The PDK used here is IHP SG13G2 with a modified .lib file: the timing, capacitance and power values were changed, while the .lef, .gds and wire RC files are unchanged. All results below are for the modified .lib, and differ from what the original PDK gives.

$ cat src/rtl/alu_seq.sv
// -----------------------------------------------------------------------------
// alu_seq: registered ALU with valid/ready handshakes, status flags and an
// iterative shift-add unsigned multiplier. Only one operation is in flight at a
// time. Single-cycle ops complete on the accept edge. Multiply runs for WIDTH
// cycles before its result is presented.
//
// Ports:
//   clk        - clock, all state updates on the rising edge
//   rst        - synchronous active-high reset, priority over handshakes
//   in_valid   - op/a/b valid this cycle
//   in_ready   - block can accept an operation (IDLE only)
//   op         - opcode: 1 add, 2 sub, 3 and, 4 or, 5 xor, 6 not a, 7 shl,
//                8 shr, 9 eq, 10 mul, 11 ltu; others are illegal
//   a, b       - operands (b is the shift amount for shifts)
//   out_valid  - result/flags valid, held until out_ready
//   out_ready  - sink accepts the result this cycle
//   result     - result (low half of the product for multiply)
//   result_hi  - high half of the product, 0 for other ops
//   flag_zero  - result is zero (full product for multiply)
//   flag_carry - add carry-out, sub borrow, multiply high half non-zero
//   flag_neg   - result MSB
//   flag_ovf   - signed overflow for add/sub
//   flag_err   - illegal opcode
// -----------------------------------------------------------------------------
module alu_seq #(
  parameter int WIDTH = 8
) (
  input  logic             clk,
  input  logic             rst,
  input  logic             in_valid,
  output logic             in_ready,
  input  logic [3:0]       op,
  input  logic [WIDTH-1:0] a,
  input  logic [WIDTH-1:0] b,
  output logic             out_valid,
  input  logic             out_ready,
  output logic [WIDTH-1:0] result,
  output logic [WIDTH-1:0] result_hi,
  output logic             flag_zero,
  output logic             flag_carry,
  output logic             flag_neg,
  output logic             flag_ovf,
  output logic             flag_err
);

  localparam int               CNT_W     = $clog2(WIDTH);
  localparam logic [CNT_W-1:0] LAST_STEP = CNT_W'(WIDTH - 1);
  localparam logic [WIDTH-1:0] SHIFT_LIM = WIDTH'(WIDTH);

  typedef enum logic [1:0] {
    ST_IDLE = 2'd0,
    ST_MUL  = 2'd1,
    ST_DONE = 2'd2
  } state_t;

  state_t               state_r;
  logic                 in_ready_r;
  logic                 out_valid_r;
  logic [WIDTH-1:0]     result_r;
  logic [WIDTH-1:0]     result_hi_r;
  logic                 zero_r, carry_r, neg_r, ovf_r, err_r;

  // Multiplier datapath: shifted multiplicand, consumed multiplier, partial sum
  logic [2*WIDTH-1:0]   mcand_r;
  logic [WIDTH-1:0]     mplier_r;
  logic [2*WIDTH-1:0]   acc_r;
  logic [CNT_W-1:0]     cnt_r;

  logic [WIDTH:0]       sum_s;
  logic [WIDTH:0]       diff_s;
  logic [WIDTH-1:0]     alu_res_s;
  logic                 alu_zero_s, alu_carry_s, alu_neg_s, alu_ovf_s, alu_err_s;
  logic [2*WIDTH-1:0]   acc_next_s;

  // Single-cycle ALU result and flags, computed straight from the input operands
  always_comb begin
    sum_s       = {1'b0, a} + {1'b0, b};
    diff_s      = {1'b0, a} - {1'b0, b};
    alu_res_s   = {WIDTH{1'b0}};
    alu_carry_s = 1'b0;
    alu_ovf_s   = 1'b0;
    alu_err_s   = 1'b0;
    case (op)
      4'd1: begin
        alu_res_s   = sum_s[WIDTH-1:0];
        alu_carry_s = sum_s[WIDTH];
        // Overflow: like-signed operands giving an opposite-signed sum
        alu_ovf_s   = (a[WIDTH-1] == b[WIDTH-1]) && (sum_s[WIDTH-1] != a[WIDTH-1]);
      end
      4'd2: begin
        alu_res_s   = diff_s[WIDTH-1:0];
        alu_carry_s = diff_s[WIDTH];
        alu_ovf_s   = (a[WIDTH-1] != b[WIDTH-1]) && (diff_s[WIDTH-1] != a[WIDTH-1]);
      end
      4'd3: alu_res_s = a & b;
      4'd4: alu_res_s = a | b;
      4'd5: alu_res_s = a ^ b;
      4'd6: alu_res_s = ~a;
      // The whole shift amount is compared so large b never wraps around
      4'd7: begin
        if (b >= SHIFT_LIM) begin
          alu_res_s = {WIDTH{1'b0}};
        end else begin
          alu_res_s = a << b;
        end
      end
      4'd8: begin
        if (b >= SHIFT_LIM) begin
          alu_res_s = {WIDTH{1'b0}};
        end else begin
          alu_res_s = a >> b;
        end
      end
      4'd9:  alu_res_s = {{(WIDTH-1){1'b0}}, (a == b)};
      4'd10: alu_res_s = {WIDTH{1'b0}};  // handled by the multiplier
      4'd11: alu_res_s = {{(WIDTH-1){1'b0}}, (a < b)};
      default: alu_err_s = 1'b1;
    endcase
    // Illegal opcodes report only the error flag
    alu_zero_s = !alu_err_s && (alu_res_s == {WIDTH{1'b0}});
    alu_neg_s  = !alu_err_s && alu_res_s[WIDTH-1];
  end

  // Next partial sum for the multiplier bit currently at mplier_r[0]
  always_comb begin
    if (mplier_r[0]) begin
      acc_next_s = acc_r + mcand_r;
    end else begin
      acc_next_s = acc_r;
    end
  end

  // Handshake FSM, multiplier sequencing and registered outputs
  always_ff @(posedge clk) begin
    if (rst) begin
      state_r     <= ST_IDLE;
      in_ready_r  <= 1'b1;
      out_valid_r <= 1'b0;
      result_r    <= {WIDTH{1'b0}};
      result_hi_r <= {WIDTH{1'b0}};
      zero_r      <= 1'b0;
      carry_r     <= 1'b0;
      neg_r       <= 1'b0;
      ovf_r       <= 1'b0;
      err_r       <= 1'b0;
      mcand_r     <= {(2*WIDTH){1'b0}};
      mplier_r    <= {WIDTH{1'b0}};
      acc_r       <= {(2*WIDTH){1'b0}};
      cnt_r       <= {CNT_W{1'b0}};
    end else begin
      case (state_r)
        ST_IDLE: begin
          if (in_valid) begin
            in_ready_r <= 1'b0;
            if (op == 4'd10) begin
              mcand_r  <= {{WIDTH{1'b0}}, a};
              mplier_r <= b;
              acc_r    <= {(2*WIDTH){1'b0}};
              cnt_r    <= {CNT_W{1'b0}};
              state_r  <= ST_MUL;
            end else begin
              result_r    <= alu_res_s;
              result_hi_r <= {WIDTH{1'b0}};
              zero_r      <= alu_zero_s;
              carry_r     <= alu_carry_s;
              neg_r       <= alu_neg_s;
              ovf_r       <= alu_ovf_s;
              err_r       <= alu_err_s;
              out_valid_r <= 1'b1;
              state_r     <= ST_DONE;
            end
          end
        end
        ST_MUL: begin
          // The last multiplier bit is folded in on the same edge the product is registered
          if (cnt_r == LAST_STEP) begin
            result_r    <= acc_next_s[WIDTH-1:0];
            result_hi_r <= acc_next_s[2*WIDTH-1:WIDTH];
            zero_r      <= (acc_next_s == {(2*WIDTH){1'b0}});
            carry_r     <= (acc_next_s[2*WIDTH-1:WIDTH] != {WIDTH{1'b0}});
            neg_r       <= acc_next_s[WIDTH-1];
            ovf_r       <= 1'b0;
            err_r       <= 1'b0;
            out_valid_r <= 1'b1;
            state_r     <= ST_DONE;
          end else begin
            acc_r    <= acc_next_s;
            mcand_r  <= {mcand_r[2*WIDTH-2:0], 1'b0};
            mplier_r <= {1'b0, mplier_r[WIDTH-1:1]};
            cnt_r    <= cnt_r + 1'b1;
          end
        end
        ST_DONE: begin
          if (out_ready) begin
            out_valid_r <= 1'b0;
            in_ready_r  <= 1'b1;
            state_r     <= ST_IDLE;
          end
        end
        default: begin
          out_valid_r <= 1'b0;
          in_ready_r  <= 1'b1;
          state_r     <= ST_IDLE;
        end
      endcase
    end
  end

  assign in_ready   = in_ready_r;
  assign out_valid  = out_valid_r;
  assign result     = result_r;
  assign result_hi  = result_hi_r;
  assign flag_zero  = zero_r;
  assign flag_carry = carry_r;
  assign flag_neg   = neg_r;
  assign flag_ovf   = ovf_r;
  assign flag_err   = err_r;

endmodule

$ cat config.mk
export PLATFORM = ihp-sg13g2
export DESIGN_NAME = alu_seq
export DESIGN_NICKNAME = d
export VERILOG_FILES = /design/src/rtl/alu_seq.sv
export SDC_FILE = /design/constraint.sdc
export NUM_CORES = 1
export LEC_CHECK = 0
export BUFFER_PORTS_ARGS = -buffer_cell sg13g2_buf_2
export CAP_MARGIN = 40
export CORE_AREA = 17 17 186 189
export DETAILED_ROUTE_END_ITERATION = 10
export DIE_AREA = 0 0 203 206
export LIB_FILES = /design/modified/sg13g2_stdcell_typ_1p20V_25C.lib
export RECOVER_POWER = 25
export SYNTH_ARGS = -nofsm -noshare
export SYNTH_HDL_FRONTEND = slang
export SYNTH_SLANG_ARGS = --single-unit
$ cat constraint.sdc
create_clock -name clk -period 5 [get_ports clk]
set_input_delay 0.5 -clock clk [delete_from_list [all_inputs] [get_ports clk]]
set_output_delay 0.5 -clock clk [all_outputs]
set_load 0.005 [all_outputs]
$ cat ihp-sg13g2_excerpts/config.mk
# Excerpt of ihp-sg13g2/config.mk
# A value set with ?= is a default, which the design's own settings replace.
export DONT_USE_CELLS += \
sg13g2_lgcp_1 \
sg13g2_sighold \
sg13g2_slgcp_1 \
sg13g2_dfrbp_2
export IO_PLACER_V ?= Metal2
export IO_PLACER_H ?= Metal3
export CORE_MARGIN ?= 17.5
export PLACE_DENSITY ?= 0.65
export MIN_ROUTING_LAYER    ?= Metal2
export MAX_ROUTING_LAYER    ?= Metal5
$ cat ihp-sg13g2_excerpts/tech.lef
# Excerpt of ihp-sg13g2/lef/sg13g2_tech.lef
LAYER Metal2
  TYPE ROUTING ;
  DIRECTION VERTICAL ;
  PITCH 0.48 ;
  WIDTH 0.20 ;
END Metal2
LAYER Metal3
  TYPE ROUTING ;
  DIRECTION HORIZONTAL ;
  PITCH 0.42 ;
  WIDTH 0.20 ;
END Metal3
LAYER Metal4
  TYPE ROUTING ;
  DIRECTION VERTICAL ;
  PITCH 0.48 ;
  WIDTH 0.20 ;
END Metal4
LAYER Metal5
  TYPE ROUTING ;
  DIRECTION HORIZONTAL ;
  PITCH 0.42 ;
  WIDTH 0.20 ;
END Metal5
# Excerpt of ihp-sg13g2/lef/sg13g2_stdcell.lef
SITE CoreSite
  CLASS CORE ;
  SIZE 0.48 BY 3.78 ;
END CoreSite
$ cat ihp-sg13g2_excerpts/setRC.tcl
# Excerpt of ihp-sg13g2/setRC.tcl
# kohm/um and pF/um, for estimates until the routed wires are extracted.
set_layer_rc -layer Metal2 -resistance 2.53519E-03 -capacitance 1.69121E-04
set_layer_rc -layer Metal3 -resistance 1.54329E-03 -capacitance 1.82832E-04
set_layer_rc -layer Metal4 -resistance 6.31424E-04 -capacitance 1.66454E-04
set_layer_rc -layer Metal5 -resistance 6.84051E-04 -capacitance 8.57431E-05
set_wire_rc -signal -resistance 2.07259E-03 -capacitance 1.73072E-04
set_wire_rc -clock -resistance 2.48603E-03 -capacitance 1.44812E-04
$ cat ihp-sg13g2_excerpts/modified/cells.lib
/* Modified .lib (not the original IHP SG13G2 values) */
/* An excerpt, not the whole library; the values are the modified ones that the flow read. It holds,
   for a selection of cell families, the type with the most instances after synthesis of the first
   run. Some cells of the worst setup path after layout of the first run are included. Delay tables
   are given for some arcs of that path, cut to the rows and columns near its slews and loads. Of an
   arc's conditions, only those that set its delay on the path are kept. The other tables are
   samples, cut to their first index points. Everything else is left out. */
/* /design/modified/sg13g2_stdcell_typ_1p20V_25C.lib (modified) */
library (sg13g2_stdcell_typ_1p20V_25C) {
  delay_model : table_lookup;
  capacitive_load_unit (1,pf);
  leakage_power_unit : "1pW";
  time_unit : "1ns";
  voltage_unit : "1V";
  input_threshold_pct_fall : 50;
  input_threshold_pct_rise : 50;
  nom_voltage : 1.2;
  output_threshold_pct_fall : 50;
  output_threshold_pct_rise : 50;
  slew_lower_threshold_pct_fall : 20;
  slew_lower_threshold_pct_rise : 20;
  slew_upper_threshold_pct_fall : 80;
  slew_upper_threshold_pct_rise : 80;
  power_lut_template (POWER_7x7ds1) {
    variable_1 : input_transition_time;
    variable_2 : total_output_net_capacitance;
  }
  lu_table_template (TIMING_DELAY_7x7ds1) {
    variable_1 : input_net_transition;
    variable_2 : total_output_net_capacitance;
  }
  power_lut_template (passive_POWER_7x1ds1) {
    variable_1 : input_transition_time;
  }
  cell (sg13g2_a21oi_1) {
    area : 9.072;
    cell_leakage_power : 133.938;
    pin (Y) {
      direction : "output";
      function : "!((A1*A2)+B1)";
      max_capacitance : 0.3;
      internal_power () {
        related_pin : "B1";
        rise_power (POWER_7x7ds1) {
          index_1 ("0.0186, 0.0966");
          index_2 ("0.001, 0.0234, 0.039");
          values ( \
            "0.00189611, 0.00227442, 0.00223953", \
            "0.00184585, 0.00206401, 0.00210462" \
          );
        }
      }
    }
    pin (A1) {
      direction : "input";
      capacitance : 0.00277281;
      rise_capacitance : 0.00274705;
      fall_capacitance : 0.00279857;
    }
    pin (A2) {
      direction : "input";
      capacitance : 0.00280553;
      rise_capacitance : 0.00284815;
      fall_capacitance : 0.00276291;
    }
    pin (B1) {
      direction : "input";
      capacitance : 0.00264803;
      rise_capacitance : 0.0027129;
      fall_capacitance : 0.00258317;
    }
  }
  cell (sg13g2_a221oi_1) {
    area : 14.5152;
    pin (Y) {
      direction : "output";
      function : "!((A1*A2)+(B1*B2)+C1)";
      max_capacitance : 0.3;
      timing () {
        related_pin : "C1";
        timing_sense : negative_unate;
        timing_type : combinational;
        when : "(!A1 * !A2 * B1 * !B2)";
        cell_rise (TIMING_DELAY_7x7ds1) {
          index_1 ("0.0966, 0.174");
          index_2 ("0.001, 0.0234, 0.039");
          values ( \
            "0.135635, 0.395474, 0.569225", \
            "0.166124, 0.444215, 0.61779" \
          );
        }
      }
    }
    pin (A1) {
      direction : "input";
      capacitance : 0.00272923;
      rise_capacitance : 0.00270595;
      fall_capacitance : 0.0027525;
    }
    pin (A2) {
      direction : "input";
      capacitance : 0.00276227;
      rise_capacitance : 0.0028067;
      fall_capacitance : 0.00271785;
    }
    pin (B1) {
      direction : "input";
      capacitance : 0.00269057;
      rise_capacitance : 0.00268291;
      fall_capacitance : 0.00269822;
    }
    pin (B2) {
      direction : "input";
      capacitance : 0.00277894;
      rise_capacitance : 0.00283843;
      fall_capacitance : 0.00271946;
    }
    pin (C1) {
      direction : "input";
      capacitance : 0.00262743;
      rise_capacitance : 0.0026987;
      fall_capacitance : 0.00255616;
    }
  }
  cell (sg13g2_and2_1) {
    area : 9.072;
    cell_leakage_power : 207.791;
    pin (X) {
      direction : "output";
      function : "(A*B)";
      max_capacitance : 0.3;
    }
    pin (A) {
      direction : "input";
      capacitance : 0.00221203;
      rise_capacitance : 0.0022136;
      fall_capacitance : 0.00221044;
    }
    pin (B) {
      direction : "input";
      capacitance : 0.00220642;
      rise_capacitance : 0.00225286;
      fall_capacitance : 0.00215998;
    }
  }
  cell (sg13g2_and4_1) {
    area : 14.5152;
    pin (X) {
      direction : "output";
      function : "(A*B*C*D)";
      max_capacitance : 0.3;
      timing () {
        related_pin : "A";
        timing_sense : positive_unate;
        timing_type : combinational;
        cell_rise (TIMING_DELAY_7x7ds1) {
          index_1 ("0.0186, 0.0966");
          index_2 ("0.001, 0.0234");
          values ( \
            "0.174088, 0.300874", \
            "0.220106, 0.347942" \
          );
        }
      }
    }
    pin (A) {
      direction : "input";
      capacitance : 0.0020617;
      rise_capacitance : 0.00205007;
      fall_capacitance : 0.00207333;
    }
    pin (B) {
      direction : "input";
      capacitance : 0.00217134;
      rise_capacitance : 0.00220133;
      fall_capacitance : 0.00214134;
    }
    pin (C) {
      direction : "input";
      capacitance : 0.00216734;
      rise_capacitance : 0.00220542;
      fall_capacitance : 0.00212925;
    }
    pin (D) {
      direction : "input";
      capacitance : 0.00217426;
      rise_capacitance : 0.00222056;
      fall_capacitance : 0.00212795;
    }
  }
  cell (sg13g2_buf_1) {
    area : 7.2576;
    cell_leakage_power : 145.618;
    pin (X) {
      direction : "output";
      function : "A";
      max_capacitance : 0.3;
      timing () {
        related_pin : "A";
        timing_sense : positive_unate;
        timing_type : combinational;
        cell_rise (TIMING_DELAY_7x7ds1) {
          index_1 ("0.174, 0.3294");
          index_2 ("0.0234, 0.039, 0.0648");
          values ( \
            "0.148578, 0.186478, 0.249063", \
            "0.176352, 0.214182, 0.276483" \
          );
        }
      }
    }
    pin (A) {
      direction : "input";
      capacitance : 0.00178808;
      rise_capacitance : 0.00181126;
      fall_capacitance : 0.0017649;
    }
  }
  cell (sg13g2_dfrbpq_1) {
    area : 48.9888;
    cell_leakage_power : 673.881;
    pin (Q) {
      direction : "output";
      function : "IQ";
      max_capacitance : 0.3;
      timing () {
        related_pin : "CLK";
        timing_sense : non_unate;
        timing_type : rising_edge;
        cell_rise (TIMING_DELAY_7x7ds1) {
          index_1 ("0.0186, 0.0966");
          index_2 ("0.0234, 0.039");
          values ( \
            "0.177245, 0.211898", \
            "0.207762, 0.242507" \
          );
        }
      }
    }
    pin (CLK) {
      direction : "input";
      capacitance : 0.00312974;
      rise_capacitance : 0.00335537;
      fall_capacitance : 0.0028665;
      internal_power () {
        rise_power (passive_POWER_7x1ds1) {
          index_1 ("0.0186, 0.0966, 0.174");
          values ( \
            "0.0104945, 0.0101275, 0.0101526" \
          );
        }
      }
    }
    pin (D) {
      direction : "input";
      capacitance : 0.00160417;
      rise_capacitance : 0.00159277;
      fall_capacitance : 0.00161558;
    }
    pin (RESET_B) {
      direction : "input";
      capacitance : 0.00574793;
      rise_capacitance : 0.00575915;
      fall_capacitance : 0.00573857;
    }
    ff (IQ,IQN) {
      clear : "RESET_B'";
      clocked_on : "CLK";
      next_state : "D";
    }
  }
  cell (sg13g2_inv_1) {
    area : 5.4432;
    cell_leakage_power : 71.1936;
    pin (Y) {
      direction : "output";
      function : "!(A)";
      max_capacitance : 0.3;
      timing () {
        related_pin : "A";
        timing_sense : negative_unate;
        timing_type : combinational;
        cell_rise (TIMING_DELAY_7x7ds1) {
          index_1 ("0.0186, 0.0966, 0.174");
          index_2 ("0.001, 0.0234");
          values ( \
            "0.0166574, 0.0687665", \
            "0.0322651, 0.103177", \
            "0.040062, 0.130434" \
          );
        }
      }
    }
    pin (A) {
      direction : "input";
      capacitance : 0.00278143;
      rise_capacitance : 0.00283162;
      fall_capacitance : 0.00273124;
    }
  }
  cell (sg13g2_mux2_1) {
    area : 18.144;
    cell_leakage_power : 374.435;
    pin (X) {
      direction : "output";
      function : "(!S*A0)+(S*A1)";
      max_capacitance : 0.3;
      timing () {
        related_pin : "A0";
        timing_sense : positive_unate;
        timing_type : combinational;
        cell_rise (TIMING_DELAY_7x7ds1) {
          index_1 ("0.0186, 0.0966, 0.174");
          index_2 ("0.001, 0.0234");
          values ( \
            "0.0816506, 0.154637", \
            "0.118354, 0.191684", \
            "0.14333, 0.217583" \
          );
        }
      }
    }
    pin (A0) {
      direction : "input";
      capacitance : 0.0025303;
      rise_capacitance : 0.00256894;
      fall_capacitance : 0.00249165;
    }
    pin (A1) {
      direction : "input";
      capacitance : 0.002625;
      rise_capacitance : 0.00266348;
      fall_capacitance : 0.00258651;
    }
    pin (S) {
      direction : "input";
      capacitance : 0.00459578;
      rise_capacitance : 0.0046379;
      fall_capacitance : 0.00455367;
    }
  }
  cell (sg13g2_nand2_1) {
    area : 7.2576;
    cell_leakage_power : 83.683;
    pin (Y) {
      direction : "output";
      function : "!(A*B)";
      max_capacitance : 0.3;
    }
    pin (A) {
      direction : "input";
      capacitance : 0.00265506;
      rise_capacitance : 0.00269343;
      fall_capacitance : 0.00261668;
    }
    pin (B) {
      direction : "input";
      capacitance : 0.00273987;
      rise_capacitance : 0.00284835;
      fall_capacitance : 0.00263138;
    }
  }
  cell (sg13g2_nand3_1) {
    area : 9.072;
    pin (Y) {
      direction : "output";
      function : "!(A*B*C)";
      max_capacitance : 0.3;
      timing () {
        related_pin : "B";
        timing_sense : negative_unate;
        timing_type : combinational;
        cell_fall (TIMING_DELAY_7x7ds1) {
          index_1 ("0.0186, 0.0966, 0.174");
          index_2 ("0.001, 0.0234");
          values ( \
            "0.0789059, 0.279192", \
            "0.117365, 0.330136", \
            "0.142727, 0.376824" \
          );
        }
      }
    }
    pin (A) {
      direction : "input";
      capacitance : 0.00264939;
      rise_capacitance : 0.00268248;
      fall_capacitance : 0.0026163;
    }
    pin (B) {
      direction : "input";
      capacitance : 0.00276873;
      rise_capacitance : 0.00286572;
      fall_capacitance : 0.00267174;
    }
    pin (C) {
      direction : "input";
      capacitance : 0.00274084;
      rise_capacitance : 0.00285223;
      fall_capacitance : 0.00262944;
    }
  }
  cell (sg13g2_nor2_1) {
    area : 7.2576;
    cell_leakage_power : 117.751;
    pin (Y) {
      direction : "output";
      function : "!(A+B)";
      max_capacitance : 0.3;
      timing () {
        related_pin : "A";
        timing_sense : negative_unate;
        timing_type : combinational;
        cell_rise (TIMING_DELAY_7x7ds1) {
          index_1 ("0.0186, 0.0966");
          index_2 ("0.001, 0.0234");
          values ( \
            "0.0419479, 0.172917", \
            "0.0656106, 0.20404" \
          );
        }
      }
      internal_power () {
        related_pin : "B";
        rise_power (POWER_7x7ds1) {
          index_1 ("0.0186, 0.0966");
          index_2 ("0.001, 0.0234");
          values ( \
            "0.00154586, 0.001835", \
            "0.00148813, 0.00165971" \
          );
        }
      }
    }
    pin (A) {
      direction : "input";
      capacitance : 0.0022501;
      rise_capacitance : 0.00222901;
      fall_capacitance : 0.00227119;
    }
    pin (B) {
      direction : "input";
      capacitance : 0.0021601;
      rise_capacitance : 0.00221465;
      fall_capacitance : 0.00210555;
    }
  }
  cell (sg13g2_o21ai_1) {
    area : 9.072;
    cell_leakage_power : 119.042;
    pin (Y) {
      direction : "output";
      function : "!((A1+A2)*B1)";
      max_capacitance : 0.3;
      timing () {
        related_pin : "A2";
        timing_sense : negative_unate;
        timing_type : combinational;
        cell_rise (TIMING_DELAY_7x7ds1) {
          index_1 ("0.0966, 0.174");
          index_2 ("0.001, 0.0234");
          values ( \
            "0.0922923, 0.264592", \
            "0.113969, 0.301135" \
          );
        }
      }
    }
    pin (A1) {
      direction : "input";
      capacitance : 0.00266352;
      rise_capacitance : 0.0027367;
      fall_capacitance : 0.00259035;
    }
    pin (A2) {
      direction : "input";
      capacitance : 0.00263907;
      rise_capacitance : 0.00278676;
      fall_capacitance : 0.00249139;
    }
    pin (B1) {
      direction : "input";
      capacitance : 0.00253561;
      rise_capacitance : 0.0026067;
      fall_capacitance : 0.00246452;
    }
  }
  cell (sg13g2_or2_1) {
    area : 9.072;
    cell_leakage_power : 148.215;
    pin (X) {
      direction : "output";
      function : "(A+B)";
      max_capacitance : 0.3;
    }
    pin (A) {
      direction : "input";
      capacitance : 0.00219719;
      rise_capacitance : 0.00218878;
      fall_capacitance : 0.00220559;
    }
    pin (B) {
      direction : "input";
      capacitance : 0.00204444;
      rise_capacitance : 0.00209057;
      fall_capacitance : 0.00199829;
    }
  }
  cell (sg13g2_or3_1) {
    area : 12.7008;
    pin (X) {
      direction : "output";
      function : "(A+B+C)";
      max_capacitance : 0.3;
      timing () {
        related_pin : "B";
        timing_sense : positive_unate;
        timing_type : combinational;
        cell_rise (TIMING_DELAY_7x7ds1) {
          index_1 ("0.0966, 0.174, 0.3294, 0.6408");
          index_2 ("0.001, 0.0234");
          values ( \
            "0.11698, 0.19509", \
            "0.14677, 0.226365", \
            "0.190074, 0.272376", \
            "0.249648, 0.340943" \
          );
        }
      }
    }
    pin (A) {
      direction : "input";
      capacitance : 0.00230886;
      rise_capacitance : 0.00231828;
      fall_capacitance : 0.00229946;
    }
    pin (B) {
      direction : "input";
      capacitance : 0.00224959;
      rise_capacitance : 0.0022823;
      fall_capacitance : 0.00221688;
    }
    pin (C) {
      direction : "input";
      capacitance : 0.00213874;
      rise_capacitance : 0.00222446;
      fall_capacitance : 0.00205303;
    }
  }
  cell (sg13g2_tiehi) {
    area : 7.2576;
    cell_leakage_power : 45.2916;
    pin (L_HI) {
      direction : "output";
      function : "1";
    }
  }
  cell (sg13g2_xnor2_1) {
    area : 14.5152;
    cell_leakage_power : 257.092;
    pin (Y) {
      direction : "output";
      function : "!(A^B)";
      max_capacitance : 0.3;
    }
    pin (A) {
      direction : "input";
      capacitance : 0.00449743;
      rise_capacitance : 0.00452398;
      fall_capacitance : 0.00447088;
    }
    pin (B) {
      direction : "input";
      capacitance : 0.00407065;
      rise_capacitance : 0.00408769;
      fall_capacitance : 0.00405361;
    }
  }
  cell (sg13g2_xor2_1) {
    area : 14.5152;
    pin (X) {
      direction : "output";
      function : "(A^B)";
      max_capacitance : 0.3;
      timing () {
        related_pin : "B";
        timing_sense : non_unate;
        timing_type : combinational;
        cell_rise (TIMING_DELAY_7x7ds1) {
          index_1 ("0.174, 0.3294");
          index_2 ("0.001, 0.0234");
          values ( \
            "0.080754, 0.213349", \
            "0.0968986, 0.255572" \
          );
        }
      }
    }
    pin (A) {
      direction : "input";
      capacitance : 0.00459622;
      rise_capacitance : 0.00465092;
      fall_capacitance : 0.0045415;
    }
    pin (B) {
      direction : "input";
      capacitance : 0.00410849;
      rise_capacitance : 0.00417342;
      fall_capacitance : 0.00404356;
    }
  }
}
The following results are with the modified .lib, not the original.
[After elaboration in Yosys (flattened, before gate mapping)]
Cells that the tools add are included.
Word-level totals
  word-level logic and storage cells: 130
  register bits: 68
  output and inout port bits: 23
  input bits: 24
Cells by class
  shifts and indexed selects: 2
  reduce and logical (&&, ||, !) cells: 15
  add/subtract/negate cells: 4
  mux-type cells: 63
  eq/ne operators: 25
  $lt $le $gt $ge: 2
  bitwise gates (word level): 5
Operators by type and width (count)
  16-bit 2-to-1 mux: 7
  8-bit 2-to-1 mux: 11
  8-bit one-hot mux with 10 select lines: 1
  16-bit one-hot mux with 2 select lines: 2
  8-bit one-hot mux with 2 select lines: 3
  1-bit 2-to-1 mux: 21
  16-bit adder: 1
  4-bit by 3-bit equality test with 1-bit output, second input constant: 4
  4-bit equality test, second input constant: 4
  16-bit zero test: 1
  1-bit one-hot mux with 2 select lines: 7
  2-bit != test, second input constant: 6
  4-bit AND reduction: 3
  11-bit OR reduction: 1
  8-bit by 8-bit adder with 9-bit output: 1
  3-bit 2-to-1 mux: 3
  8-bit by 8-bit subtractor with 9-bit output: 1
  8-bit bitwise AND: 1
  4-bit by 2-bit equality test with 1-bit output, second input constant: 2
  8-bit equality test: 1
  8-bit by 4-bit >= comparator with 1-bit output, second input constant: 1
  8-bit zero test: 1
  8-bit less-than comparator: 1
  2-bit 2-to-1 mux: 4
  21 further kinds: 28

[Depth between registers and ports, before layout]
Gate-level depths: netlist of the first run.
  depth in word-level cells: 8
  gate-level depth with buffers: 14

[Least setup slack after synthesis of the first run]
Ideal clock, no wire load.
  path kind: input to register
  start: input b[0]
  end: register zero_r, in the netlist flag_zero
  cell stages on the path: 13
  required time: 4903 ps
  slack: 2535 ps
  library setup time: 97 ps
  arrival time: 2368 ps
  path through: buf_1 a21o_1 a21oi_1 o21ai_1 nand2_2 a221oi_1 buf_1 nor2_1 mux2_1 nor4_1 nand4_1 a21oi_1 a21o_1
On the way
  word-level cells in the longest chain between the ends: 8
RTL lines
  start, declared: line 34  | input logic [WIDTH-1:0] b,
  8-bit by 4-bit >= comparator with 1-bit output, or another cell as far along: line 101, 108
  8-bit 2-to-1 mux, on equally long branches: line 108, 101
  8-bit one-hot mux with 10 select lines (*): line 83  | case (op)
  8-bit zero test (*): line 120  | alu_zero_s = !alu_err_s && (alu_res_s == {WIDTH{1'b0}});
  1-bit logical AND (*): line 120
  1-bit 2-to-1 mux (*): line 155  | if (op == 4'd10) begin
  1-bit 2-to-1 mux (*): line 153  | if (in_valid) begin
  1-bit one-hot mux with 2 select lines (*): line 151  | case (state_r)
  end signal, assigned: line 164  | zero_r <= alu_zero_s;
  end signal, assigned: line 179  | zero_r <= (acc_next_s == {(2*WIDTH){1'b0}});
  end, declared: line 61  | logic zero_r, carry_r, neg_r, ovf_r, err_r;
Every way passes the cells marked *; elsewhere a longest branch is shown, timed or not. The select of a mux whose other input is x is not followed.
A chain may end at the register's enable or synchronous reset.

[Worst setup path after layout of the first run]
  start: register mcand_r[1]
  end: register zero_r, in the netlist flag_zero
On the way
  word-level cells in the longest chain between the ends: 5
RTL lines
  start, declared: line 64  | logic [2*WIDTH-1:0] mcand_r;
  start signal, assigned: line 146  | mcand_r <= {(2*WIDTH){1'b0}};
  start signal, assigned: line 156  | mcand_r <= {{WIDTH{1'b0}}, a};
  start signal, assigned: line 188  | mcand_r <= {mcand_r[2*WIDTH-2:0], 1'b0};
  16-bit adder: line 127  | acc_next_s = acc_r + mcand_r;
  16-bit 2-to-1 mux: line 126  | if (mplier_r[0]) begin
  16-bit zero test: line 179
  1-bit 2-to-1 mux: line 176  | if (cnt_r == LAST_STEP) begin
  1-bit one-hot mux with 2 select lines: line 151
Every way passes these cells. The select of a mux whose other input is x is not followed.

[Use of the excerpt's cells after synthesis of the first run]
Cells by type
  nor2_1: count 112, area of all instances 812.9 µm²
  nand2_1: count 98, area of all instances 711.2 µm²
  a21oi_1: count 92, area of all instances 834.6 µm²
  buf_1: count 86, area of all instances 624.2 µm²
  o21ai_1: count 78, area of all instances 707.6 µm²
  dfrbpq_1: count 67, area of all instances 3282.2 µm²
  xnor2_1: count 29, area of all instances 420.9 µm²
  nand3_1: count 29, area of all instances 263.1 µm²
  inv_1: count 28, area of all instances 152.4 µm²
  and2_1: count 25, area of all instances 226.8 µm²
  a221oi_1: count 19, area of all instances 275.8 µm²
  mux2_1: count 13, area of all instances 235.9 µm²
  xor2_1: count 9, area of all instances 130.6 µm²
  or2_1: count 8, area of all instances 72.6 µm²
  or3_1: count 5, area of all instances 63.5 µm²
  and4_1: count 2, area of all instances 29.0 µm²
  tiehi: count 1, area of all instances 7.3 µm²
  types not in the excerpt (22): count 190, area of all instances 2306.3 µm²
  total: count 891, area of all instances 11156.9 µm²

[Cell delays on the worst setup path of the routed design of the first run]
Loads are pin plus wire capacitance. Wire resistance can move a delay away from a plain table lookup.
Launch
  path kind: register to register
  clock arrival at the launching flip-flop: 0.2274 ns
Arc by arc
  dfrbpq_1: timing arc CLK to Q, transitions rise to rise, input wire delay 0.0000 ns, input slew 0.0222 ns, fanout 5, load 0.0278 pF, cell delay 0.1882 ns, arrival at the output 0.4157 ns
  a22oi_1: timing arc B1 to Y, transitions rise to fall, input wire delay 0.0005 ns, input slew 0.0950 ns, fanout 2, load 0.0079 pF, cell delay 0.1468 ns, arrival at the output 0.5630 ns
  o21ai_1: timing arc A2 to Y, transitions fall to rise, input wire delay 0.0000 ns, input slew 0.1145 ns, fanout 2, load 0.0104 pF, cell delay 0.1706 ns, arrival at the output 0.7337 ns
  nand3_1: timing arc B to Y, transitions rise to fall, input wire delay 0.0001 ns, input slew 0.1487 ns, fanout 3, load 0.0113 pF, cell delay 0.2386 ns, arrival at the output 0.9724 ns
  a221oi_1: timing arc B2 to Y, transitions fall to rise, input wire delay 0.0001 ns, input slew 0.1836 ns, fanout 2, load 0.0109 pF, cell delay 0.3816 ns, arrival at the output 1.3541 ns
  buf_1: timing arc A to X, transitions rise to rise, input wire delay 0.0002 ns, input slew 0.3113 ns, fanout 8, load 0.0400 pF, cell delay 0.2129 ns, arrival at the output 1.5672 ns
  a21oi_2: timing arc A1 to Y, transitions rise to fall, input wire delay 0.0007 ns, input slew 0.1470 ns, fanout 2, load 0.0097 pF, cell delay 0.1496 ns, arrival at the output 1.7176 ns
  a221oi_1: timing arc C1 to Y, transitions fall to rise, input wire delay 0.0001 ns, input slew 0.1016 ns, fanout 3, load 0.0126 pF, cell delay 0.2721 ns, arrival at the output 1.9898 ns
  or3_1: timing arc B to X, transitions rise to rise, input wire delay 0.0002 ns, input slew 0.3290 ns, fanout 1, load 0.0035 pF, cell delay 0.1990 ns, arrival at the output 2.1890 ns
  nand3_1: timing arc B to Y, transitions rise to fall, input wire delay 0.0000 ns, input slew 0.0413 ns, fanout 4, load 0.0189 pF, cell delay 0.2527 ns, arrival at the output 2.4417 ns
  xor2_1: timing arc B to X, transitions fall to rise, input wire delay 0.0002 ns, input slew 0.2790 ns, fanout 2, load 0.0077 pF, cell delay 0.1364 ns, arrival at the output 2.5783 ns
  and4_1: timing arc A to X, transitions rise to rise, input wire delay 0.0001 ns, input slew 0.0919 ns, fanout 1, load 0.0080 pF, cell delay 0.2573 ns, arrival at the output 2.8357 ns
  a21o_1: timing arc A2 to X, transitions rise to rise, input wire delay 0.0001 ns, input slew 0.0875 ns, fanout 1, load 0.0028 pF, cell delay 0.1821 ns, arrival at the output 3.0180 ns
At the end point
  arrival time: 3.0180 ns
  required time: 5.1266 ns
  slack: 2.1087 ns

The following results are with the modified .lib, not the original.
==> flow_summary.yaml, run 1 <==
die:
  starting_utilization_of_the_core_area_pct: 38.9
  design.core.area_sq_um: 28700
  num_tap_cells: 0
  num_rows: 45
  io_pins: 47
  fp.dieArea_sq_um: 41800
  chip_width_um: 203
  dieHeight_um: 206
setup_path:
  endpoint_arrival_time_on_the_critical_path_ps: 3020
  crit_required_ps: 5130
  crit_path_max_delay_cell_type: "a221oi_1"
  path_delay_family: "compound AO/OA/AOI/OAI gates"
  critical_path.n_buffers_inverters: 1
  path_max_fanout: 8
  path_class: "reg2reg"
  slowest_delay_ps: 380
  timing.critical_path.cells: "a22oi_1, o21ai_1, nand3_1, a221oi_1, buf_1, a21oi_2, a221oi_1, or3_1, nand3_1, xor2_1, and4_1, a21o_1"
  rrSetupSlack_ps: 2110
  end_kind: "register"
  timing.critical_path.from_type: "register"
clocking:
  clkTransAtPathRegs_ps: 20
  cts_post_setup_buffers_inserted: 0
  cts-hold-fix-buffers: 0
  tritoncts_clock_tree: "done"
  cts_root_buffer: "buf_8"
  cts_buffers: 17
  resized_after_cts: 0
  clock_latency_ps: 230
  cts.htree.levels: 4
  clock_sinks: 67
  max-clock-path-buffers: 2
pwr:
  power.density_cell_area_nw_per_um2: 140
  peak_supply_drop_v: 0.00583
  power_leakage_nw: 893
layout:
  area_delta_synth_final_pct: 12.9
  final_net_count: 1022
  fill_cells: 1838
  layoutNonFillerInstCount: 1009
  antenna_cells: 0
  drive_gt1_share_pct: 6.14
logic_synthesis:
  yosysTopAreaCell: "dfrbpq_1"
  yosys.area.top_type_share_pct: 29.4
  synthDistinctLibCells: 39
  yosysMostFrequentCell: "nor2_1"
  synth-seq-area-share_pct: 29.4
  synth.ff_latch_count: 67
  syn_inst: 891
  synth.top_cells.by_count: "nor2_1 (112), nand2_1 (98), a21oi_1 (92)"
  post_synth_instance_area_sq_um: 11200
  ys.warnings.count: 1
  synthFlopType: "dfrbpq_1"
  synthesis.area_per_instance_sq_um: 12.5
  synth_top_cells_by_area: "dfrbpq_1 (29%), a21oi_1 (7.5%), nor2_1 (7.3%), nand2_1 (6.4%), o21ai_1 (6.3%)"
route:
  firstDrtPassIters: 5
  drc_errors: 0
  detailedRoute.firstIterationViolations: 462
  postRouteWirelength_mm: 25.8
  routed_wire_length_per_instance_um: 25.6
  route.antenna.remaining_nets: 0
  via_count: 6519
  post_drt_via_cell_ratio: 6.46
status:
  failing_checks: "fanout limit"
  status: "complete, but fails checks"
sta:
  rsz0062_at_grt: "false"
  hold_viol_final: 0
  min_period_over_period_pct: 57.8
  pins_over_their_fanout_limit: 1
  skew_ps: 11.7
  worstMarginPinSlew_ps: 500
  worst_slew_margin_rel_pct: 80.1
  maxSlewViolCount: 0
  setup_viol_count_final: 0
  fmaxAchievable_mhz: 346
  timing.final.crit_period_ps: 2890
  final_tns_setup_ps: 0
grt:
  antenna_found_initial: 0
  first_pass_grt_wire_length_mm: 40.9
  grt.overflow.total: 0
  grt_util_all_layers_pct: 8.43
  first_global_vias: 6401
  grt_start_max_net_pins: 17
min_path:
  min_path_type: "reg2reg"
placed_design:
  globalplace.congestion: 0.480
  portBuffers: 46
  dp.final_hpwl_mm: 20.3
  dp.cells: 979
run:
  max-cap-violations: 0
[where the power goes]
part	switching, W	internal (W)	total (W)
sequential	0.0000102	0.000716	0.000726
combinational	0.000136	0.0000692	0.000205
clock	0.000196	0.000630	0.000827
total	0.000342	0.00142	0.00176
[registers in the layout, indices dropped and copies added (netlist names), 2 cells and up]
| signal | flops |
|---|---|
| state_r | 2 |
| mcand_r | 16 |
| result | 7 |
| cnt_r | 3 |
| acc_r | 16 |
| result_hi | 8 |
| mplier_r | 8 |
[area by class of cell]
type | count | area [sq um] | share of cell area, %
multi-input cells | 692 | 6790 | 53.9
flip-flops and latches | 67 | 3280 | 26.0
repair buffers | 124 | 943 | 7.49
clock buffers | 30 | 938 | 7.44
tie cells | 67 | 486 | 3.86
inverters | 29 | 160 | 1.27
[per-layer routing]
metal	share of wire, %	global-route usage [%]	wire (um)	vias up
Metal1	-	-	-	3290
Metal2	49	21.0	12600	3011
Metal3	46	13.3	11800	218
Metal4	5.7	0.422	1480	0
Metal5	0	0	0	-
[path summary, 6_finish.rpt]
path	startpoint	depth (start not counted)	to
min	result[5]$_SDFFE_PP0P_	2	result[5]$_SDFFE_PP0P_
min reg2reg	result[5]$_SDFFE_PP0P_	2	result[5]$_SDFFE_PP0P_
max reg2reg	mcand_r[1]$_SDFFE_PP0P_	12	flag_zero$_SDFFE_PP0P_
max	mcand_r[1]$_SDFFE_PP0P_	12	flag_zero$_SDFFE_PP0P_
[stage by stage]
| step | hold WS [ps] | utilization, % | setup WS [ps] | power (W) | area, sq um |
|---|---|---|---|---|---|
| after CTS | 295 | 44.1 | 2130 | 0.00177 | 12600 |
| after global routing | 313 | 44.0 | 1860 | 0.00182 | 12600 |
| after floorplan | 269 | - | 2540 | 0.000873 | 11600 |
| after global placement | 287 | 40.8 | 2050 | 0.000934 | 11700 |
| after detailed placement | 288 | 40.8 | 2000 | 0.000936 | 11700 |
| final | 290 | 44.0 | 2110 | 0.00176 | 12600 |
[tightest hold or removal path, stage by stage (launching register included)]
cell and delay (ps):
dfrbpq_1 130, nand2_1 50, a21oi_1 80
[logic make-up after synthesis]
group	count (synthesis)	synth area share, %
simple gates	386	29.5
compound gates	250	22.5
buf+inv	131	9.66
flops	67	29.4
xor+xnor	38	4.94
mux	18	3.82
other cells	1	0.0651
[layout by cell type (no fill, tap or decap), types with 10 or more instances in the layout]
| cell type | n |
|---|---|
| a21o_1 | 17 |
| a21oi_1 | 92 |
| a221oi_1 | 19 |
| a22oi_1 | 43 |
| and2_1 | 25 |
| buf_1 | 100 |
| buf_16 | 16 |
| buf_2 | 24 |
| buf_4 | 13 |
| dfrbpq_1 | 67 |
| inv_1 | 28 |
| mux2_1 | 13 |
| nand2_1 | 98 |
| nand2b_1 | 24 |
| nand3_1 | 29 |
| nand3b_1 | 10 |
| nand4_1 | 12 |
| nor2_1 | 112 |
| nor2b_1 | 16 |
| nor3_1 | 20 |
| o21ai_1 | 78 |
| tiehi | 67 |
| xnor2_1 | 29 |
Power figures use the tool's default switching activity.
==> run 2, diff against run 1 <==
--- a/config.mk
+++ b/config.mk
@@ -5,11 +5,12 @@
 export SDC_FILE = /design/constraint.sdc
 export NUM_CORES = 1
 export LEC_CHECK = 0
+export ABC_AREA = 1
 export BUFFER_PORTS_ARGS = -buffer_cell sg13g2_buf_2
 export CAP_MARGIN = 40
-export CORE_AREA = 17 17 186 189
+export CORE_AREA = 17 17 180 183
 export DETAILED_ROUTE_END_ITERATION = 10
-export DIE_AREA = 0 0 203 206
+export DIE_AREA = 0 0 197 200
 export LIB_FILES = /design/modified/sg13g2_stdcell_typ_1p20V_25C.lib
 export RECOVER_POWER = 25
 export SYNTH_ARGS = -nofsm -noshare
==> constraint.sdc (replaced) <==
create_clock -name clk -period 3 [get_ports clk]
set_input_delay 0.3 -clock clk [delete_from_list [all_inputs] [get_ports clk]]
set_output_delay 0.3 -clock clk [all_outputs]
set_load 0.005 [all_outputs]
The following results are with the modified .lib, not the original.
==> flow_summary.yaml, run 2 <==
die:
  num_tap_cells: 0
  fp.dieArea_sq_um: 39400
  design.core.area_sq_um: 26400
  chip_width_um: 197
  io_pins: 47
  num_rows: 43
  starting_utilization_of_the_core_area_pct: 39.4
  dieHeight_um: 200
layout:
  layout_commonest_cell: "nor2_1"
  antenna_cells: 0
  layoutNonFillerInstCount: 1022
  drive_gt1_share_pct: 14.0
  final_net_count: 1035
  fill_cells: 1709
  layout.cells.most_common_list: "nor2_1 (264), inv_1 (128), nor3_1 (89)"
  regs_by_ff_count: "acc_r x16, mcand_r x16"
  area_delta_synth_final_pct: 15.4
grt:
  first_pass_grt_wire_length_mm: 35.5
  antenna_found_initial: 0
  grt.overflow.total: 0
  grt_util_all_layers_pct: 7.76
  first_global_vias: 5784
  grt_start_max_net_pins: 17
route:
  dr_wl_metal4_um: 981
  drt-metal2-wl_mm: 11.2
  routed.top_layer: "Metal5"
  via_count: 5724
  detailedRoute.firstIterationViolations: 311
  post_drt_via_cell_ratio: 5.60
  drc_errors: 0
  total_length_of_routed_metal3_wires_mm: 9.87
  routed_wire_length_per_instance_um: 21.6
  route.antenna.remaining_nets: 0
  postRouteWirelength_mm: 22.1
  firstDrtPassIters: 5
sta:
  worst_slew_margin_rel_pct: 84.3
  skew_ps: 5.13
  layout_setup_ws_ps: 990
  hold-worst-slack_ps: 221
  worstMarginPinSlew_ps: 394
  rsz0062_at_grt: "false"
  min_period_over_period_pct: 67.0
  setup_viol_count_final: 0
  maxSlewViolCount: 0
  final_tns_setup_ps: 0
  pins_over_their_fanout_limit: 1
  hold_viol_final: 0
  timing.final.crit_period_ps: 2010
  fmaxAchievable_mhz: 497
clocking:
  clock_sinks: 67
  max-clock-path-buffers: 2
  cts_post_setup_buffers_inserted: 0
  clkTransAtPathRegs_ps: 20
  cts_root_buffer: "buf_8"
  cts-hold-fix-buffers: 0
  cts_buffers: 17
  resized_after_cts: 0
  clock_latency_ps: 230
  cts.htree.levels: 4
  tritoncts_clock_tree: "done"
pwr:
  power.clock.fraction_pct: 48.3
  p_seq_share_pct: 42.5
  peak_supply_drop_v: 0.00468
  p_int_w: 0.00233
  power_leakage_nw: 813
  power.density_cell_area_nw_per_um2: 236
  p_sw_share_pct: 17.9
  power_switching_w: 0.000507
  power_frac_comb_pct: 9.1
setup_path:
  crit_required_ps: 3130
  crit_path_frequent_cell: "a21oi_2"
  timing.critical_path.from_type: "input pin"
  worstRegToRegCells: 23
  timing.critical_path.cells: "buf_2, nor2_2, nor2_2, a21oi_2, a21oi_2, a21oi_2, a21oi_2, nor2b_1, nor3_1, nor3_1, nor2b_1, nand3_1, nor2_2, nand2_2, nor3_2, nor3_2, nor2b_2"
  path_class: "in2reg"
  crit_path_max_delay_cell_type: "a21oi_2"
  path_max_fanout: 8
  slowest_delay_ps: 180
  endpoint_arrival_time_on_the_critical_path_ps: 2140
  end_kind: "register"
logic_synthesis:
  yosysTopAreaCell: "dfrbpq_1"
  yosysMostFrequentCell: "nor2_1"
  syn_inst: 880
  post_synth_instance_area_sq_um: 10400
  synth-seq-area-share_pct: 31.5
  synth_top_cells_by_area: "dfrbpq_1 (32%), nor2_1 (18%), nor3_1 (7.7%), inv_1 (6.7%), a21oi_1 (5.7%)"
  ys.warnings.count: 1
  synthFlopType: "dfrbpq_1"
  synth.top_cells.by_count: "nor2_1 (264), inv_1 (128), nor3_1 (89)"
  synth.ff_latch_count: 67
  synthDistinctLibCells: 34
  yosys.area.top_type_share_pct: 31.5
  synthesis.area_per_instance_sq_um: 11.8
placed_design:
  dp.final_hpwl_mm: 17.8
  post-place-ws_ps: 760
  globalplace.congestion: 0.524
  dp.cells: 992
  portBuffers: 46
min_path:
  min_path_type: "in2reg"
  hold-path-cell-count: 2
run:
  max-cap-violations: 0
status:
  failing_checks: "fanout limit"
  status: "complete, but fails checks"
## run 2: worst paths after layout
path                          from                        end  slack (ps)
min reg2reg  cnt_r[1]$_SDFFE_PP0P_      cnt_r[1]$_SDFFE_PP0P_         260
max                           b[1]     flag_zero$_SDFFE_PP0P_         990
min                            rst  result_hi[0]$_SDFFE_PP0P_         220
max reg2reg  acc_r[0]$_SDFFE_PP0P_     flag_zero$_SDFFE_PP0P_        1010
## run 2: cell type report
type,instances,area (sq um),area share [%]
tie cells,67,486,4.04
inverters,137,793,6.59
flip-flops and latches,67,3280,27.3
multi-input cells,630,5820,48.4
repair buffers,91,704,5.85
clock buffers,30,938,7.80
## run 2: stage by stage
stage	util [%]	total power [W]	area, sq um
final	45.5	0.00284	12000
after global placement	42.1	0.00147	11100
after CTS	45.6	0.00286	12100
after global routing	45.5	0.00293	12000
after detailed placement	42.1	0.00148	11100
after floorplan	-	0.00139	10900
## run 2: cell families (layout without fill, tap and decap cells)
kind of cell    after synthesis  count (layout)  synth area share (%)
buf+inv                     182             258                  12.5
xor+xnor                     25              25                  3.48
simple gates                493             493                  41.4
other cells                   1              67                0.0697
flops                        67              67                  31.5
compound gates              112             112                  11.0
## run 2: layer usage
metal / vias up / global-route usage [%]
Metal5: - / 0
Metal4: 2 / 0.114
Metal3: 152 / 12.5
Metal2: 2517 / 19.2
Metal1: 3053 / -
## run 2: power groups by stage
| stage | registers [W] | clock network [W] | logic, W |
|---|---|---|---|
| 6_report | 0.00121 | 0.00137 | 0.000259 |
| 5_1_grt | 0.00121 | 0.00143 | 0.000296 |
| 4_1_cts | 0.00121 | 0.00139 | 0.000262 |
| 3_5_place_dp | 0.00121 | 0 | 0.000260 |
| 3_3_place_gp | 0.00121 | 0 | 0.000260 |
| 2_1_floorplan | 0.00121 | 0 | 0.000182 |
## run 2: worst max-delay path: cells and delay by family
family	cells	cell delay (ps)
AO/OA/AOI/OAI	4	500
buffers and inverters	1	140
AND/OR/NAND/NOR	12	1210
==> run 3, diff against run 2 <==
==> constraint.sdc (replaced) <==
create_clock -name clk -period 1.8 [get_ports clk]
set_input_delay 0.18 -clock clk [delete_from_list [all_inputs] [get_ports clk]]
set_output_delay 0.18 -clock clk [all_outputs]
set_load 0.005 [all_outputs]
The following results are with the modified .lib, not the original.
==> flow_summary.yaml, run 3 (synthesis results as in run 2) <==
route:
  detailedRoute.firstIterationViolations: 302
  drc_errors: 0
  routed_wire_length_per_instance_um: 20.5
  firstDrtPassIters: 4
  drt-metal2-wl_mm: 11.8
  via_count: 6022
  postRouteWirelength_mm: 22.8
  dr_wl_metal4_um: 709
  route.antenna.remaining_nets: 0
  post_drt_via_cell_ratio: 5.40
  total_length_of_routed_metal3_wires_mm: 10.3
status:
  status: "complete, but fails checks"
  failing_checks: "fanout limit"
sta:
  maxSlewViolCount: 0
  min_period_over_period_pct: 99.7
  worst_slew_margin_rel_pct: 87.2
  timing.final.crit_period_ps: 1790
  hold_viol_final: 0
  fmaxAchievable_mhz: 557
  rsz0062_at_grt: "true"
  skew_ps: 12.9
  setup_viol_count_final: 0
  hold-worst-slack_ps: 115
  worstMarginPinSlew_ps: 320
  pins_over_their_fanout_limit: 1
layout:
  final_design_area_no_fill_sq_um: 12900
  layout_commonest_cell: "nor2_1"
  regs_by_ff_count: "acc_r x16, mcand_r x16"
  drive_gt1_share_pct: 16.3
  antenna_cells: 0
  layout.cells.most_common_list: "nor2_1 (259), buf_1 (146), inv_1 (127)"
  final_net_count: 1128
  area_delta_synth_final_pct: 23.4
setup_path:
  endpoint_arrival_time_on_the_critical_path_ps: 1910
  crit_required_ps: 1920
  timing.critical_path.from_type: "register"
  crit_path_frequent_cell: "nor2b_2"
  end_kind: "register"
  path_class: "reg2reg"
  path_max_fanout: 3
  slowest_delay_ps: 150
  crit_path_max_delay_cell_type: "dfrbpq_2"
die:
  dieHeight_um: 200
  num_rows: 43
  design.core.area_sq_um: 26400
  num_tap_cells: 0
  io_pins: 47
  chip_width_um: 197
  starting_utilization_of_the_core_area_pct: 39.4
  fp.dieArea_sq_um: 39400
clocking:
  cts.htree.levels: 4
  clock_latency_ps: 230
  cts_buffers: 17
  max-clock-path-buffers: 2
  cts-hold-fix-buffers: 0
  tritoncts_clock_tree: "done"
  clkTransAtPathRegs_ps: 20
  clock_sinks: 67
  cts_root_buffer: "buf_8"
placed_design:
  dp.final_hpwl_mm: 18.5
  globalplace.congestion: 0.495
  placed_cell_area_sq_um: 11800
  portBuffers: 46
grt:
  first_global_vias: 6225
  grt.overflow.total: 0
  grt_start_max_net_pins: 17
  first_pass_grt_wire_length_mm: 37.0
  grt_util_all_layers_pct: 7.97
  antenna_found_initial: 0
pwr:
  power.clock.fraction_pct: 47.9
  power_leakage_nw: 787
  p_int_w: 0.00392
  p_seq_share_pct: 42.1
  power_switching_w: 0.000855
  p_sw_share_pct: 17.9
  peak_supply_drop_v: 0.0109
  power_frac_comb_pct: 10.0
  power.density_cell_area_nw_per_um2: 371
run:
  max-cap-violations: 0
min_path:
  min_path_type: "in2reg"
run 3: changes by cell type in the layout (fill, tap and decap cells not counted), moves of 5 or more:
| cell | previous run | this run |
|---|---|---|
| nor3_2 | 17 | 27 |
| nor2_1 | 264 | 259 |
| buf_1 | 67 | 146 |
| buf_2 | 24 | 37 |
| nor3_1 | 89 | 79 |
| nor2_2 | 28 | 33 |
run 3: final cells by class:
class                      count  area [sq um]
fill                        1664         13600
multi-input combinational    630          5940
sequential                    67          3290
timing repair buffer         184          1410
clock buffer                  30           938
inverter                     137           795
tie                           67           486
run 3: what timing repair did:
action,4_1_cts,5_1_grt
setup buffers,4,2
gates cloned,0,0
gates resized for setup,9,19
setup endpoints to repair,4,11
pin swaps,4,7
run 3: path summary, 6_finish.rpt:
kind / start / endpoint / slack, ps / cells past startpoint
setup / recovery: mcand_r[1]$_SDFFE_PP0P_ / acc_r[12]$_SDFFE_PP0P_ / 5 / 25
setup reg to reg: mcand_r[1]$_SDFFE_PP0P_ / acc_r[12]$_SDFFE_PP0P_ / 5 / 25
hold / removal: rst / mcand_r[14]$_SDFFE_PP0P_ / 120 / 2
hold reg to reg: result[3]$_SDFFE_PP0P_ / result[3]$_SDFFE_PP0P_ / 260 / 2
run 3: layer usage:
metal   track usage (%)  up-vias  part of all wire (%)
Metal1                -     3247                     -
Metal2             19.3     2649                    52
Metal3             13.1      126                    45
Metal4            0.171        0                   3.1
Metal5                0        -                     0
run 3: worst max-delay path, delay by kind of cell, from the launching register on:
family                    cells  cell delay (ps)
buffers and inverters         3              170
xor gates and xnor gates      2              190
and+or+nand+nor              20             1180
DFF                           1              150
run 3: metrics by stage:
step	std cells	setup slack (ps)	total power, W	TNS (ps)	util, %
after detailed placement	1083	-89.6	0.00249	-318	44.6
after global placement	1083	-70.6	0.00249	-319	44.6
after CTS	1117	-2.24	0.00481	-2.24	48.5
after global routing	1115	-131	0.00494	-683	48.6
after floorplan	946	146	0.00232	0	-
final	1115	5.44	0.00477	0	48.6
run 3: power groups by stage:
stage,sequential [W],clock (W),combinational (W)
after CTS,0.00201,0.00232,0.000475
after global routing,0.00201,0.00238,0.000545
after floorplan,0.00201,0,0.000302
final,0.00201,0.00228,0.000479
after global placement,0.00202,0,0.000465
after detailed placement,0.00202,0,0.000467
